$ cat config.mk
export PLATFORM = ihp-sg13g2
export DESIGN_NAME = spmmio_sdcard_spi
export DESIGN_NICKNAME = d
export VERILOG_FILES = /design/src/rtl/spmmio_sdcard_spi.sv
export SDC_FILE = /design/constraint.sdc
export NUM_CORES = 1
export LEC_CHECK = 0
export BUFFER_PORTS_ARGS = -buffer_cell sg13g2_buf_1
export CAP_MARGIN = 20
export CORE_MARGIN = 20
export CORE_UTILIZATION = 38
export CTS_CLUSTER_SIZE = 6
export DETAILED_ROUTE_END_ITERATION = 10
export PLACE_DENSITY = 0.64
export SYNTH_ARGS = -nofsm -noshare
export SYNTH_HDL_FRONTEND = slang
export SYNTH_SLANG_ARGS = --single-unit
$ cat constraint.sdc
create_clock -name clk -period 3.74 [get_ports clk]
set_input_delay 0.561 -clock clk [delete_from_list [all_inputs] [get_ports clk]]
set_output_delay 0.561 -clock clk [all_outputs]
set_load 0.01 [all_outputs]
$ cat src/rtl/spmmio_sdcard_spi.sv
// SPI mode-0 byte engine for an SD card: one byte per start, runtime SCK divider, chip select.
// Optional CRC-16/CCITT over MOSI or MISO bits when SDCARD_SPI_CRC16_EN is defined.
module spmmio_sdcard_spi (
    input  logic        clk,
    input  logic        reset,
    input  logic        start,
    input  logic [0:7]  tx_byte,
    input  logic [0:7]  div,
    input  logic        cs_en,
    input  logic        crc_clear,
    input  logic        crc_src,
    output logic        busy,
    output logic        done,
    output logic [0:7]  rx_byte,
    output logic [0:15] crc16,
    output logic        sdcard_cs,
    output logic        sdcard_sck,
    output logic        sdcard_mosi,
    input  logic        sdcard_miso
);
    localparam logic [1:0] IDLE = 2'd0;
    localparam logic [1:0] LOW  = 2'd1;
    localparam logic [1:0] HIGH = 2'd2;

    logic [1:0] r_state;
    logic [7:0] r_div;
    logic [7:0] r_cnt;
    logic [2:0] r_bit;
    logic [0:7] r_tx;
    logic [0:7] r_rx_sh;
    logic [0:7] r_rx_byte;
    logic       r_busy;
    logic       r_done;
    logic       r_sck;
    logic       r_mosi;
    logic       r_cs;
    logic       r_miso_q;

    logic       w_phase_end;
    logic       w_sample;
    logic [0:7] w_rx_shift;

    assign w_phase_end = (r_cnt == r_div);
    // MISO is taken one cycle into the high phase so the synchronising flop has
    // already captured the level present when SCK rose, even for div=0.
    assign w_sample    = (r_state == HIGH) && (r_cnt == 8'd0);
    assign w_rx_shift  = {r_rx_sh[1:7], r_miso_q};

    // NOTE: all state uses non-blocking assignments so every flop sees pre-edge values.
    always_ff @(posedge clk) begin
        if (reset) begin
            r_state   <= IDLE;
            r_div     <= 8'd0;
            r_cnt     <= 8'd0;
            r_bit     <= 3'd0;
            r_tx      <= 8'hFF;
            r_rx_sh   <= 8'h00;
            r_rx_byte <= 8'h00;
            r_busy    <= 1'b0;
            r_done    <= 1'b0;
            r_sck     <= 1'b0;
            r_mosi    <= 1'b1;
            r_cs      <= 1'b1;
            r_miso_q  <= 1'b0;
        end else begin
            r_cs     <= ~cs_en;
            r_miso_q <= sdcard_miso;
            r_done   <= 1'b0;
            case (r_state)
                IDLE: begin
                    // The done cycle itself never accepts; a held start is taken one cycle later.
                    if (start && !r_done) begin
                        r_state <= LOW;
                        r_busy  <= 1'b1;
                        r_tx    <= tx_byte;
                        r_div   <= div;
                        r_cnt   <= 8'd0;
                        r_bit   <= 3'd0;
                        r_mosi  <= tx_byte[0];
                    end
                end
                LOW: begin
                    if (w_phase_end) begin
                        r_state <= HIGH;
                        r_sck   <= 1'b1;
                        r_cnt   <= 8'd0;
                    end else begin
                        r_cnt <= r_cnt + 8'd1;
                    end
                end
                HIGH: begin
                    if (w_sample)
                        r_rx_sh <= w_rx_shift;
                    if (w_phase_end) begin
                        r_cnt <= 8'd0;
                        r_sck <= 1'b0;
                        if (r_bit == 3'd7) begin
                            r_state   <= IDLE;
                            r_busy    <= 1'b0;
                            r_done    <= 1'b1;
                            r_mosi    <= 1'b1;
                            r_rx_byte <= w_sample ? w_rx_shift : r_rx_sh;
                        end else begin
                            r_state <= LOW;
                            r_bit   <= r_bit + 3'd1;
                            r_tx    <= {r_tx[1:7], 1'b1};
                            r_mosi  <= r_tx[1];
                        end
                    end else begin
                        r_cnt <= r_cnt + 8'd1;
                    end
                end
                default: begin
                    r_state <= IDLE;
                    r_busy  <= 1'b0;
                    r_sck   <= 1'b0;
                    r_mosi  <= 1'b1;
                end
            endcase
        end
    end

`ifdef SDCARD_SPI_CRC16_EN
    logic [15:0] r_crc;
    logic        w_crc_bit;
    logic        w_crc_fb;

    assign w_crc_bit = crc_src ? r_miso_q : r_mosi;
    assign w_crc_fb  = r_crc[15] ^ w_crc_bit;

    always_ff @(posedge clk) begin
        if (reset || crc_clear)
            r_crc <= 16'h0000;
        else if (w_sample)
            r_crc <= {r_crc[14:0], 1'b0} ^ (w_crc_fb ? 16'h1021 : 16'h0000);
    end

    assign crc16 = r_crc;
`else
    logic w_unused_crc;
    assign w_unused_crc = crc_clear ^ crc_src;
    assign crc16        = 16'h0000;
`endif

    assign busy        = r_busy;
    assign done        = r_done;
    assign rx_byte     = r_rx_byte;
    assign sdcard_cs   = r_cs;
    assign sdcard_sck  = r_sck;
    assign sdcard_mosi = r_mosi;

endmodule
# Word-level counts from Yosys, hierarchy flattened
# Cells that the tools add are included.
dict set report op_classes {
  eq_ne 9
  add_sub_neg 2
  shifts 0
  mux 29
  magnitude_cmp 0
  div 0
  n_bitwise 5
  reduce_logical 17
  n_mul 0
}
# operator n
set op_table {}
lappend op_table {{8-bit two-way mux} 3}
lappend op_table {{7-bit two-way mux} 3}
lappend op_table {{8-bit case mux with 2 select lines} 1}
lappend op_table {{7-bit case mux with 2 select lines} 1}
lappend op_table {{3-bit AND reduction} 4}
lappend op_table {{1-bit two-way mux} 10}
lappend op_table {{3-bit two-way mux} 3}
lappend op_table {{1-bit case mux with 3 select lines} 3}
lappend op_table {{8-bit by 1-bit adder with 8-bit output, second input constant} 1}
lappend op_table {{8-bit == test} 1}
lappend op_table {{8-bit zero test} 1}
lappend op_table {{2-bit != test, second input constant} 4}
lappend op_table {{4-bit AND reduction} 2}
lappend op_table {{2-bit two-way mux} 3}
lappend op_table {{2-bit case mux with 3 select lines} 1}
lappend op_table {{3-bit case mux with 2 select lines} 1}
lappend op_table {{1-bit NOT} 5}
lappend op_table {{2-bit AND reduction} 2}
lappend op_table {{2-bit nonzero test} 2}
lappend op_table {{3-bit by 1-bit adder with 3-bit output, second input constant} 1}
lappend op_table {{3-bit == test, second input constant} 1}
lappend op_table {{3-bit OR reduction} 1}
lappend op_table {{2-bit by 1-bit == test with 1-bit output, second input constant} 1}
lappend op_table {{2-bit == test, second input constant} 1}
lappend op_table {{other kinds (5)} 6}
dict set report totals {
  latch_bits 0
  wordCells 75
  ff_bits 50
  ramBits 0
  rom_bits 0
  input_bits 23
  mem_count 0
}

# Logic depth before layout (Yosys ltp)
# Gate-level depths: netlist of the first run.
dict set report logic_depth {
  word_depth 4
  depth_mapped 8
  mapped_depth_nobuf 5
}

# Least setup slack after synthesis of the first run
# No wires, ideal clock.
dict set report synth_timing {
  path_kind {input to register}
  start {input port start}
  end {register r_cnt[5]}
  required_time_ns 3.618
  stages 5
  n_path_buf 0
  t_arrival_ns 1.164
  setup_slack_ns 2.454
  path_cell_list {nand2b_1 a21oi_1 nand4_1 xor2_1 nor2_1}
}
dict set report synth_between {
  elab_chain_len 3
}
# item line
set synth_lines {}
lappend synth_lines {{from (decl)} 6} ;# input logic start,
lappend synth_lines {{1-bit logical AND} 72} ;# if (start && !r_done) begin
lappend synth_lines {{2-bit != test (no source line)} --}
lappend synth_lines {{2-bit AND reduction (no source line)} --}
lappend synth_lines {{to (signal assigned)} 88} ;# r_cnt <= r_cnt + 8'd1;
lappend synth_lines {{to (signal assigned)} 110} ;# r_cnt <= r_cnt + 8'd1;
lappend synth_lines {{to (decl)} 27} ;# logic [7:0] r_cnt;
# Every way passes these cells.
# A chain may end at the register's enable or synchronous reset.

# Worst setup path after layout of the first run
dict set report layout_timing {
  start {register r_cnt[1]}
  end {register r_rx_byte (netlist bit rx_byte[6])}
}
dict set report layout_between {
  elab_chain_len 3
  elab_cells_between_ends 5
  classes_between {eq/ne: 1; mux: 1; reduce/logical: 3}
}
# item line
set layout_lines {}
lappend layout_lines {{8-bit zero test} 46} ;# assign w_sample = (r_state == HIGH) && (r_cnt == 8'd0);
lappend layout_lines {{1-bit logical AND} 46}
lappend layout_lines {{8-bit two-way mux} --}
lappend layout_lines {{to (signal assigned)} 102} ;# r_rx_byte <= w_sample ? w_rx_shift : r_rx_sh;
lappend layout_lines {{to (decl)} 31} ;# logic [0:7] r_rx_byte;
# Parallel ways exist; a longest one is shown, timed or not.

==> results of run 1 <==
-- power groups by stage --
| stage | logic, mW | clock network, mW | registers, mW |
|---|---|---|---|
| finish | 0.138 | 0.214 | 0.759 |
| global route | 0.154 | 0.243 | 0.760 |
| CTS | 0.138 | 0.223 | 0.759 |
| detailed placement | 0.137 | 0 | 0.769 |
| global placement | 0.136 | 0 | 0.768 |
| floorplan | 0.115 | 0 | 0.766 |
-- cell families after synthesis --
kind of cell / after synthesis
xor+xnor: 12
other cells: 2
mux: 20
compound gates: 33
simple gates: 132
flops: 50
buf+inv: 37
-- flip-flops by register name (all words and copies together), names as in the netlist --
register and flops:
r_bit 3, r_tx 7, r_state 2, rx_byte 8, sdcard_sck 1, busy 1
sdcard_mosi 1, r_div 8, r_cnt 8, r_rx_sh 8, done 1, r_miso_q 1
sdcard_cs 1
-- cells in the final DEF, fill, tap and decap left out, types with 3 or more instances in the layout --
master / synthesis / routed
a21o_1: 4 / 4
a21oi_1: 19 / 19
a221oi_1: 3 / 3
and2_1: 5 / 5
buf_1: 28 / 51
buf_4: 1 / 9
dfrbpq_1: 50 / 50
inv_1: 5 / 11
mux2_1: 20 / 20
nand2_1: 21 / 21
nand2b_1: 5 / 5
nand3_1: 8 / 8
nand3b_1: 5 / 5
nand4_1: 5 / 5
nor2_1: 18 / 18
nor2b_1: 22 / 22
nor3_1: 11 / 11
nor4_1: 4 / 4
o21ai_1: 5 / 5
or2_1: 15 / 15
or4_1: 4 / 4
tiehi: 1 / 50
tielo: 1 / 16
xor2_1: 12 / 12
-- layout make-up --
class | instances | share of cell area, %
Sequential cell | 50 | 43.8
Multi-Input combinational cell | 197 | 37.6
Timing Repair Buffer | 51 | 6.62
Clock inverter | 6 | 0.584
Clock buffer | 9 | 2.34
Inverter | 5 | 0.487
Tie cell | 66 | 8.56
-- worst max path at each step --
stage	to	from	cells after the start	slack, ps
2_1_floorplan	r_cnt[5]$_SDFFE_PP0P_	start	5	2450
3_3_place_gp	rx_byte[7]$_SDFFE_PP0P_	r_cnt[1]$_SDFFE_PP0P_	6	2130
3_5_place_dp	rx_byte[6]$_SDFFE_PP0P_	r_cnt[1]$_SDFFE_PP0P_	6	2130
4_1_cts	rx_byte[6]$_SDFFE_PP0P_	r_cnt[1]$_SDFFE_PP0P_	6	2100
5_1_grt	rx_byte[5]$_SDFFE_PP0P_	r_cnt[1]$_SDFFE_PP0P_	6	1970
6_report	rx_byte[6]$_SDFFE_PP0P_	r_cnt[1]$_SDFFE_PP0P_	6	2140
-- worst max-delay path: cells and delay by family, from the launching register on --
kind / cells / cell delay, ps
xor gates and xnor gates: 1 / 130
buffers and inverters: 1 / 200
DFF: 1 / 250
and+or+nand+nor: 4 / 890
-- stage by stage --
stage               hold WS (ps)  worst slack (ps)  instance area [um2]
finish                       308              2140                 5590
global placement             293              2130                 5430
floorplan                    285              2450                 5340
global route                 328              1970                 5590
detailed placement           297              2130                 5430
CTS                          311              2100                 5590
-- routing by layer --
metal / track usage (%) / routed length [um] / up-vias
Metal1: - / - / 1119
Metal2: 11.5 / 4180 / 813
Metal3: 8.24 / 3810 / 21
Metal4: 0 / 65 / 2
Metal5: 0 / 7 / -
==> impl_metrics.ini, run 1 <==
[synthesis]
yosysMostFrequentCell = dfrbpq_1
netlist_top_cells_count = dfrbpq_1, buf_1, nor2b_1, nand2_1, mux2_1
synth_xor_area_share_pct = 3.57
yosys.area.top_type = dfrbpq_1
synth.area.top_cells = dfrbpq_1, mux2_1, buf_1
synth-simple-area-share_pct = 25.3
yosys_warnings = 1
synth-seq-area-share_pct = 50.2
synth_comb_area_leader = simple AND/OR/NAND/NOR gates
synth_flop_cell = dfrbpq_1
synthCells = 286
yosys-mux-area-fraction_pct = 7.44
ys_ff_latch = 50
syn_avg_cell_area_um2 = 17.1
yosysUniqueCellTypes = 34
synth_compound_area_share_pct = 6.84
syn_area_um2 = 4880
synthDominantCellAreaShare_pct = 50.2

[timing]
clock.fmax_mhz = 625
rsz0062_at_grt = false
drv_fanout = 0
finalHoldViolations = 0
tns_ps = 0
setup_viol = 0
skew_ps = 4.58
period_share_pct = 42.8
finalMaxSlewViolations = 0
slew_headroom_pct = 80.8
min_period_ps = 1600
worstMarginPinSlew_ps = 482

[die]
dieArea_um2 = 23500
initial_core_util_pct = 39.4
taps = 0
io_pins = 52
die_w_um = 153
rows = 29
core_area_um2 = 12400
chipHeight_um = 153

[clock_network]
cts_resized = 0
h-tree-depth = 3
clock_latency_ps = 240
cts_made_buffers = 9
cts_buffer_depth = 2
cts_setup_buffers = 0
postCtsHoldBufs = 0
cts_tree = done
clock-sinks = 50
path_clk_slew_ps = 50
clock-root-buffer = buf_4

[power]
p_total_mw = 1.11
p_per_area_nw_per_um2 = 199
combinationalPowerShare_pct = 12.5
peakVddDrop_v = 0.00199
p_switching_uw = 213
p_leak_nw = 439
clockPowerShare_pct = 19.3
sw_frac_of_total_pct = 19.1
seqPwrFrac_pct = 68.3
p_int_uw = 898

[critical_path]
crit_path_end_kind = register
cp_slowest_stage_delay_ps = 420
cp.arrival_ps = 1700
reg2reg_slack_ps = 2140
r2r-end = rx_byte[6]$_SDFFE_PP0P_
crit_path_start_kind = register
path_max_fanout = 7
rr_worst_depth = 6
crit_chain = xor2_1, nor4_2, nand4_1, buf_1, nor2b_1, nor3_1
worst_ep_required_time_ps = 3840
cp_slowest_cell = nand4_1
timing.rr.start = r_cnt[1]$_SDFFE_PP0P_
crit_type = reg -> reg

[worst_hold_path]
min_to = rx_byte[4]$_SDFFE_PP0P_
hp-start = rx_byte[4]$_SDFFE_PP0P_
hold_depth = 2
hp-class = reg -> reg

[place]
dp_hpwl_um = 6290
port_buffers = 33
place_congestion = 0.498
placedCellCount = 369

[routing]
drc = 0
dr_total_vias = 1955
ant_nets = 0
drt-pass1-iter-count = 4
drt-initial-drc-count = 58
viasPerCell = 5.09
routedWlPerCell_um = 21.0
detail_route.wirelength_um = 8060

[cells_and_area]
seq_area_um2 = 2450
drive_gt1_share_pct = 4.43
multi_input_area_um2 = 2100
diodes = 0
syn_to_final_growth_pct = 14.7
final_cells = 384
fillers = 763
fin_util_pct = 45.2
nets = 403

[grt]
grt_max_degree = 9
grt_overflow = 0
grt_pass1_wl_um = 12900
antenna_found_initial = 0
grt_pass1_vias = 2125
track_usage_pct = 4.84

[outcome]
status = finished, final reports clean

[job]
cap_violations = 0
(Power assumes the default switching activity.)
==> inputs of run 2 (changes only) <==
--- a/config.mk
+++ b/config.mk
@@ -11,7 +11,7 @@
 export CORE_UTILIZATION = 38
 export CTS_CLUSTER_SIZE = 6
 export DETAILED_ROUTE_END_ITERATION = 10
-export PLACE_DENSITY = 0.64
+export PLACE_DENSITY = 0.67
 export SYNTH_ARGS = -nofsm -noshare
 export SYNTH_HDL_FRONTEND = slang
 export SYNTH_SLANG_ARGS = --single-unit
==> constraint.sdc (replaced) <==
create_clock -name clk -period 1.3 [get_ports clk]
set_input_delay 0.195 -clock clk [delete_from_list [all_inputs] [get_ports clk]]
set_output_delay 0.195 -clock clk [all_outputs]
set_load 0.01 [all_outputs]
==> impl_metrics.ini, run 2 (same netlist as run 1, synthesis figures left out) <==
[outcome]
status = finished, final reports clean

[grt]
grt_max_degree = 9
antenna_found_initial = 0
grt_overflow = 0
grt_use_metal3_pct = 8.15
track_usage_pct = 5.10
gr-usage-metal2_pct = 12.8
grt.busiest_layer = Metal2
grt_util_metal4_pct = 0
grt_pass1_wl_um = 13500
grt_pass1_vias = 2180

[clock_network]
postCtsHoldBufs = 0
cts_made_buffers = 9
clock_latency_ps = 230
h-tree-depth = 3
path_clk_slew_ps = 50
cts_tree = done
clock-sinks = 50
cts_buffer_depth = 2
clock-root-buffer = buf_4

[timing]
slew_headroom_pct = 88.3
period_share_pct = 94.0
drv_fanout = 0
tns_ps = 0
finalHoldViolations = 0
clock.fmax_mhz = 818
min_period_ps = 1220
holdWs_ps = 95.6
skew_ps = 3.78
worstMarginPinSlew_ps = 294
finalMaxSlewViolations = 0
setup_viol = 0
rsz0062_at_grt = false

[routing]
viasPerCell = 5.18
drc = 0
routedWlPerCell_um = 21.0
dr_total_vias = 2115
drt-pass1-iter-count = 4
detail_route.wirelength_um = 8570
ant_nets = 0
drt-initial-drc-count = 91

[critical_path]
r2r-end = rx_byte[6]$_SDFFE_PP0P_
rr_worst_depth = 7
path_max_fanout = 5
cp.arrival_ps = 1330
crit_path_start_kind = register
crit_path_end_kind = register
crit_type = reg -> reg
worst_ep_required_time_ps = 1400
timing.rr.start = r_div[2]$_SDFFE_PP0P_
reg2reg_slack_ps = 80

[cells_and_area]
diodes = 0
nets = 427
syn_to_final_growth_pct = 19.8
final_cell_mix = buf_1, tiehi, dfrbpq_1, nor2b_1, nand2_1
drive_gt1_share_pct = 6.62
layout_commonest_cell = buf_1
fin_util_pct = 47.2

[worst_hold_path]
hold_depth = 2
hp-class = in -> reg
hp-start = cs_en
min_to = sdcard_cs$_SDFF_PP1_

[place]
place_congestion = 0.526
port_buffers = 33
dp_hpwl_um = 6620

[job]
cap_violations = 0

[die]
rows = 29
die_w_um = 153
initial_core_util_pct = 39.4
io_pins = 52
dieArea_um2 = 23500
taps = 0
chipHeight_um = 153
core_area_um2 = 12400

[power]
p_total_mw = 3.25
p_leak_nw = 432
p_per_area_nw_per_um2 = 557
peakVddDrop_v = 0.00511
-- run 2: cell types whose count changed in the layout (fill, tap and decap cells not counted) --
cell / previous run / this run
dfrbpq_1: 50 / 49
buf_8: 0 / 2
buf_2: 0 / 2
dfrbpq_2: 0 / 1
buf_1: 51 / 66
buf_4: 9 / 14
-- run 2: worst max path at each step --
stage                                from                       to  depth (start not counted)
finish              r_div[2]$_SDFFE_PP0P_  rx_byte[6]$_SDFFE_PP0P_                          7
global route        r_cnt[0]$_SDFFE_PP0P_    r_bit[2]$_SDFFE_PP0P_                          6
CTS                 r_cnt[7]$_SDFFE_PP0P_  rx_byte[0]$_SDFFE_PP0P_                          7
detailed placement  r_div[1]$_SDFFE_PP0P_  rx_byte[7]$_SDFFE_PP0P_                          7
global placement    r_cnt[7]$_SDFFE_PP0P_  rx_byte[7]$_SDFFE_PP0P_                          7
floorplan           r_cnt[0]$_SDFFE_PP0P_     r_tx[1]$_SDFFE_PP1P_                          6
-- run 2: per-layer routing --
layer / vias to the layer above / routed length [um]
Metal3: 44 / 3760
Metal1: 1168 / -
Metal2: 903 / 4590
Metal5: - / 0
Metal4: 0 / 214
-- run 2: per-stage QoR --
step / setup slack [ps] / area, um2 / cells
floorplan: 131 / 5340 / 350
global placement: 29.9 / 5620 / 387
detailed placement: 12.3 / 5620 / 387
CTS: 2.95 / 5800 / 403
global route: 0.687 / 5840 / 408
finish: 77.7 / 5840 / 408
-- run 2: area by class of cell --
| class | instances | area, um2 |
|---|---|---|
| Clock buffer | 9 | 131 |
| Clock inverter | 6 | 32.7 |
| Fill cell | 731 | 6520 |
| Inverter | 5 | 27.2 |
| Multi-Input combinational cell | 197 | 2100 |
| Sequential cell | 50 | 2450 |
| Tie cell | 66 | 479 |
| Timing Repair Buffer | 75 | 617 |
-- run 2: power breakdown --
group / total (mW) / internal, mW / switching, mW
clock network: 0.612 / 0.269 / 0.343
logic: 0.454 / 0.209 / 0.245
registers: 2.19 / 2.15 / 0.0371
total: 3.25 / 2.63 / 0.625
-- run 2: timing repair --
item,CTS,global route
endpoints found under the setup margin,3,16
cloned,0,0
hold endpoints to repair,0,0
setup buffers,1,5
pin swaps,1,3
gates resized for setup,0,2
-- run 2: worst max-delay path, stage by stage (launching register included) --
cell and delay [ps]:
dfrbpq_1 190, xor2_1 110, nor4_2 230, nand4_1 180, buf_4 120, buf_2 90
nor2b_1 80, nor3_1 90
==> inputs of run 3 (changes only) <==
--- a/config.mk
+++ b/config.mk
@@ -8,10 +8,10 @@
 export BUFFER_PORTS_ARGS = -buffer_cell sg13g2_buf_1
 export CAP_MARGIN = 20
 export CORE_MARGIN = 20
-export CORE_UTILIZATION = 38
+export CORE_UTILIZATION = 51
 export CTS_CLUSTER_SIZE = 6
 export DETAILED_ROUTE_END_ITERATION = 10
-export PLACE_DENSITY = 0.67
+export PLACE_DENSITY = 0.84
 export SYNTH_ARGS = -nofsm -noshare
 export SYNTH_HDL_FRONTEND = slang
 export SYNTH_SLANG_ARGS = --single-unit
==> constraint.sdc (replaced) <==
create_clock -name clk -period 1.3 [get_ports clk]
set_input_delay 0.195 -clock clk [delete_from_list [all_inputs] [get_ports clk]]
set_output_delay 0.195 -clock clk [all_outputs]
set_load 0.1 [all_outputs]
==> impl_metrics.ini, run 3 (same netlist as run 1, synthesis figures left out) <==
[outcome]
status = finished, final reports clean

[worst_hold_path]
hp-class = in -> reg
hp-start = cs_en

[timing]
finalHoldViolations = 0
rsz0062_at_grt = true
worstMarginPinSlew_ps = 431
period_share_pct = 96.8
finalMaxSlewViolations = 0
skew_ps = 5.58
holdWs_ps = 89.8
min_period_ps = 1260
setup_viol = 0
worst_slack_ps = 42.2
slew_headroom_pct = 82.8
drv_fanout = 0
clock.fmax_mhz = 795

[power]
p_per_area_nw_per_um2 = 579
p_leak_nw = 236
peakVddDrop_v = 0.00692

[clock_network]
clock_latency_ps = 230
cts_made_buffers = 9
h-tree-depth = 3
clock-sinks = 50
cts_buffer_depth = 2
path_clk_slew_ps = 50
clock-root-buffer = buf_4
cts_tree = done

[critical_path]
crit_path_start_kind = register
crit_type = reg -> reg
crit_start = r_cnt[0]$_SDFFE_PP0P_
crit_chain = xor2_1, nor4_2, nand4_1, nand2_2, mux2_1
timing.rr.start = r_cnt[0]$_SDFFE_PP0P_
path_max_fanout = 7
cp_num_buf_inv = 0
crit_path_end_kind = register
cp.arrival_ps = 1380
crit_family = simple AND/OR/NAND/NOR gates
worst_ep_required_time_ps = 1420
cp_slowest_stage_delay_ps = 260
cp_slowest_cell = nor4_2

[place]
pre_cts_slack_ps = 57.0
place_congestion = 0.539
port_buffers = 33
dp_hpwl_um = 6370

[routing]
viasPerCell = 5.23
drt-pass1-iter-count = 4
dr_wl_metal4_um = 205
drt-metal2-wl_um = 4290
ant_nets = 0
detail_route.wirelength_um = 8040
drc = 0
drt-initial-drc-count = 82
routedWlPerCell_um = 19.9
metal3_wirelength_um = 3550
dr_total_vias = 2111

[cells_and_area]
drive_gt1_share_pct = 7.18
diodes = 0
syn_to_final_growth_pct = 18.7
final_cell_mix = buf_1, tiehi, dfrbpq_1, nor2b_1
layout_commonest_cell = buf_1
nets = 423

[die]
dieArea_um2 = 19000
core_area_um2 = 9210
rows = 25
initial_core_util_pct = 53.0
io_pins = 52
chipHeight_um = 138
taps = 0
die_w_um = 138

[grt]
grt_overflow = 0
antenna_found_initial = 0
grt_pass1_wl_um = 12800
track_usage_pct = 5.92
grt_pass1_vias = 2174
grt_max_degree = 9

[job]
cap_violations = 0
[run 3: changes by cell type in the layout (fill, tap and decap cells not counted)]
cell / delta
buf_4: -1
buf_1: -1
nand2_1: -1
dfrbpq_2: +3
buf_8: -2
nor3_1: -1
nor3_2: +1
nand2_2: +1
dfrbpq_1: -3
[run 3: worst paths after layout]
check / to / depth (start not counted) / slack [ps]
worst max register to register: r_tx[3]$_SDFFE_PP1P_ / 5 / 40
worst min-delay path: sdcard_cs$_SDFF_PP1_ / 2 / 90
worst min register to register: rx_byte[0]$_SDFFE_PP0P_ / 2 / 310
worst max-delay path: r_tx[3]$_SDFFE_PP1P_ / 5 / 40
[run 3: what timing repair did]
item	4_1_cts	5_1_grt
setup endpoints to repair	0	17
gates resized for setup	0	8
setup buffers	0	6
hold buffers	0	0
[run 3: layout make-up]
| cell class | count | area [um2] |
|---|---|---|
| sequential | 50 | 2460 |
| clock inverter | 6 | 32.7 |
| tie | 66 | 479 |
| inverter | 5 | 27.2 |
| multi-input combinational | 197 | 2120 |
| fill | 482 | 3420 |
| clock buffer | 9 | 131 |
| timing repair buffer | 71 | 548 |
[run 3: power by group]
group          total (mW)  internal, mW  switching, mW
logic               0.562         0.184          0.378
clock network       0.602         0.269          0.333
registers            2.19          2.15         0.0383
[run 3: worst register-to-register path: cells and delay by family (launching register included)]
family,cells,stage delay (ps)
xor+xnor,1,110
flops,1,210
simple gates,3,640
mux,1,190
[run 3: routing by layer]
metal	share of wire (%)	up-vias	GRT usage, %
Metal5	0	-	0
Metal4	2.6	0	0
Metal3	44	30	9.30
Metal2	53	927	15.1
Metal1	-	1154	-
[run 3: per-stage QoR]
step,power (mW),util (%),cells,TNS (ps),instance area [um2]
floorplan,2.68,-,350,0,5340
global placement,2.75,60.3,383,0,5550
detailed placement,2.76,60.3,383,0,5550
CTS,3.35,62.1,398,0,5720
global route,3.47,62.9,404,-208,5790
finish,3.35,62.9,404,0,5790
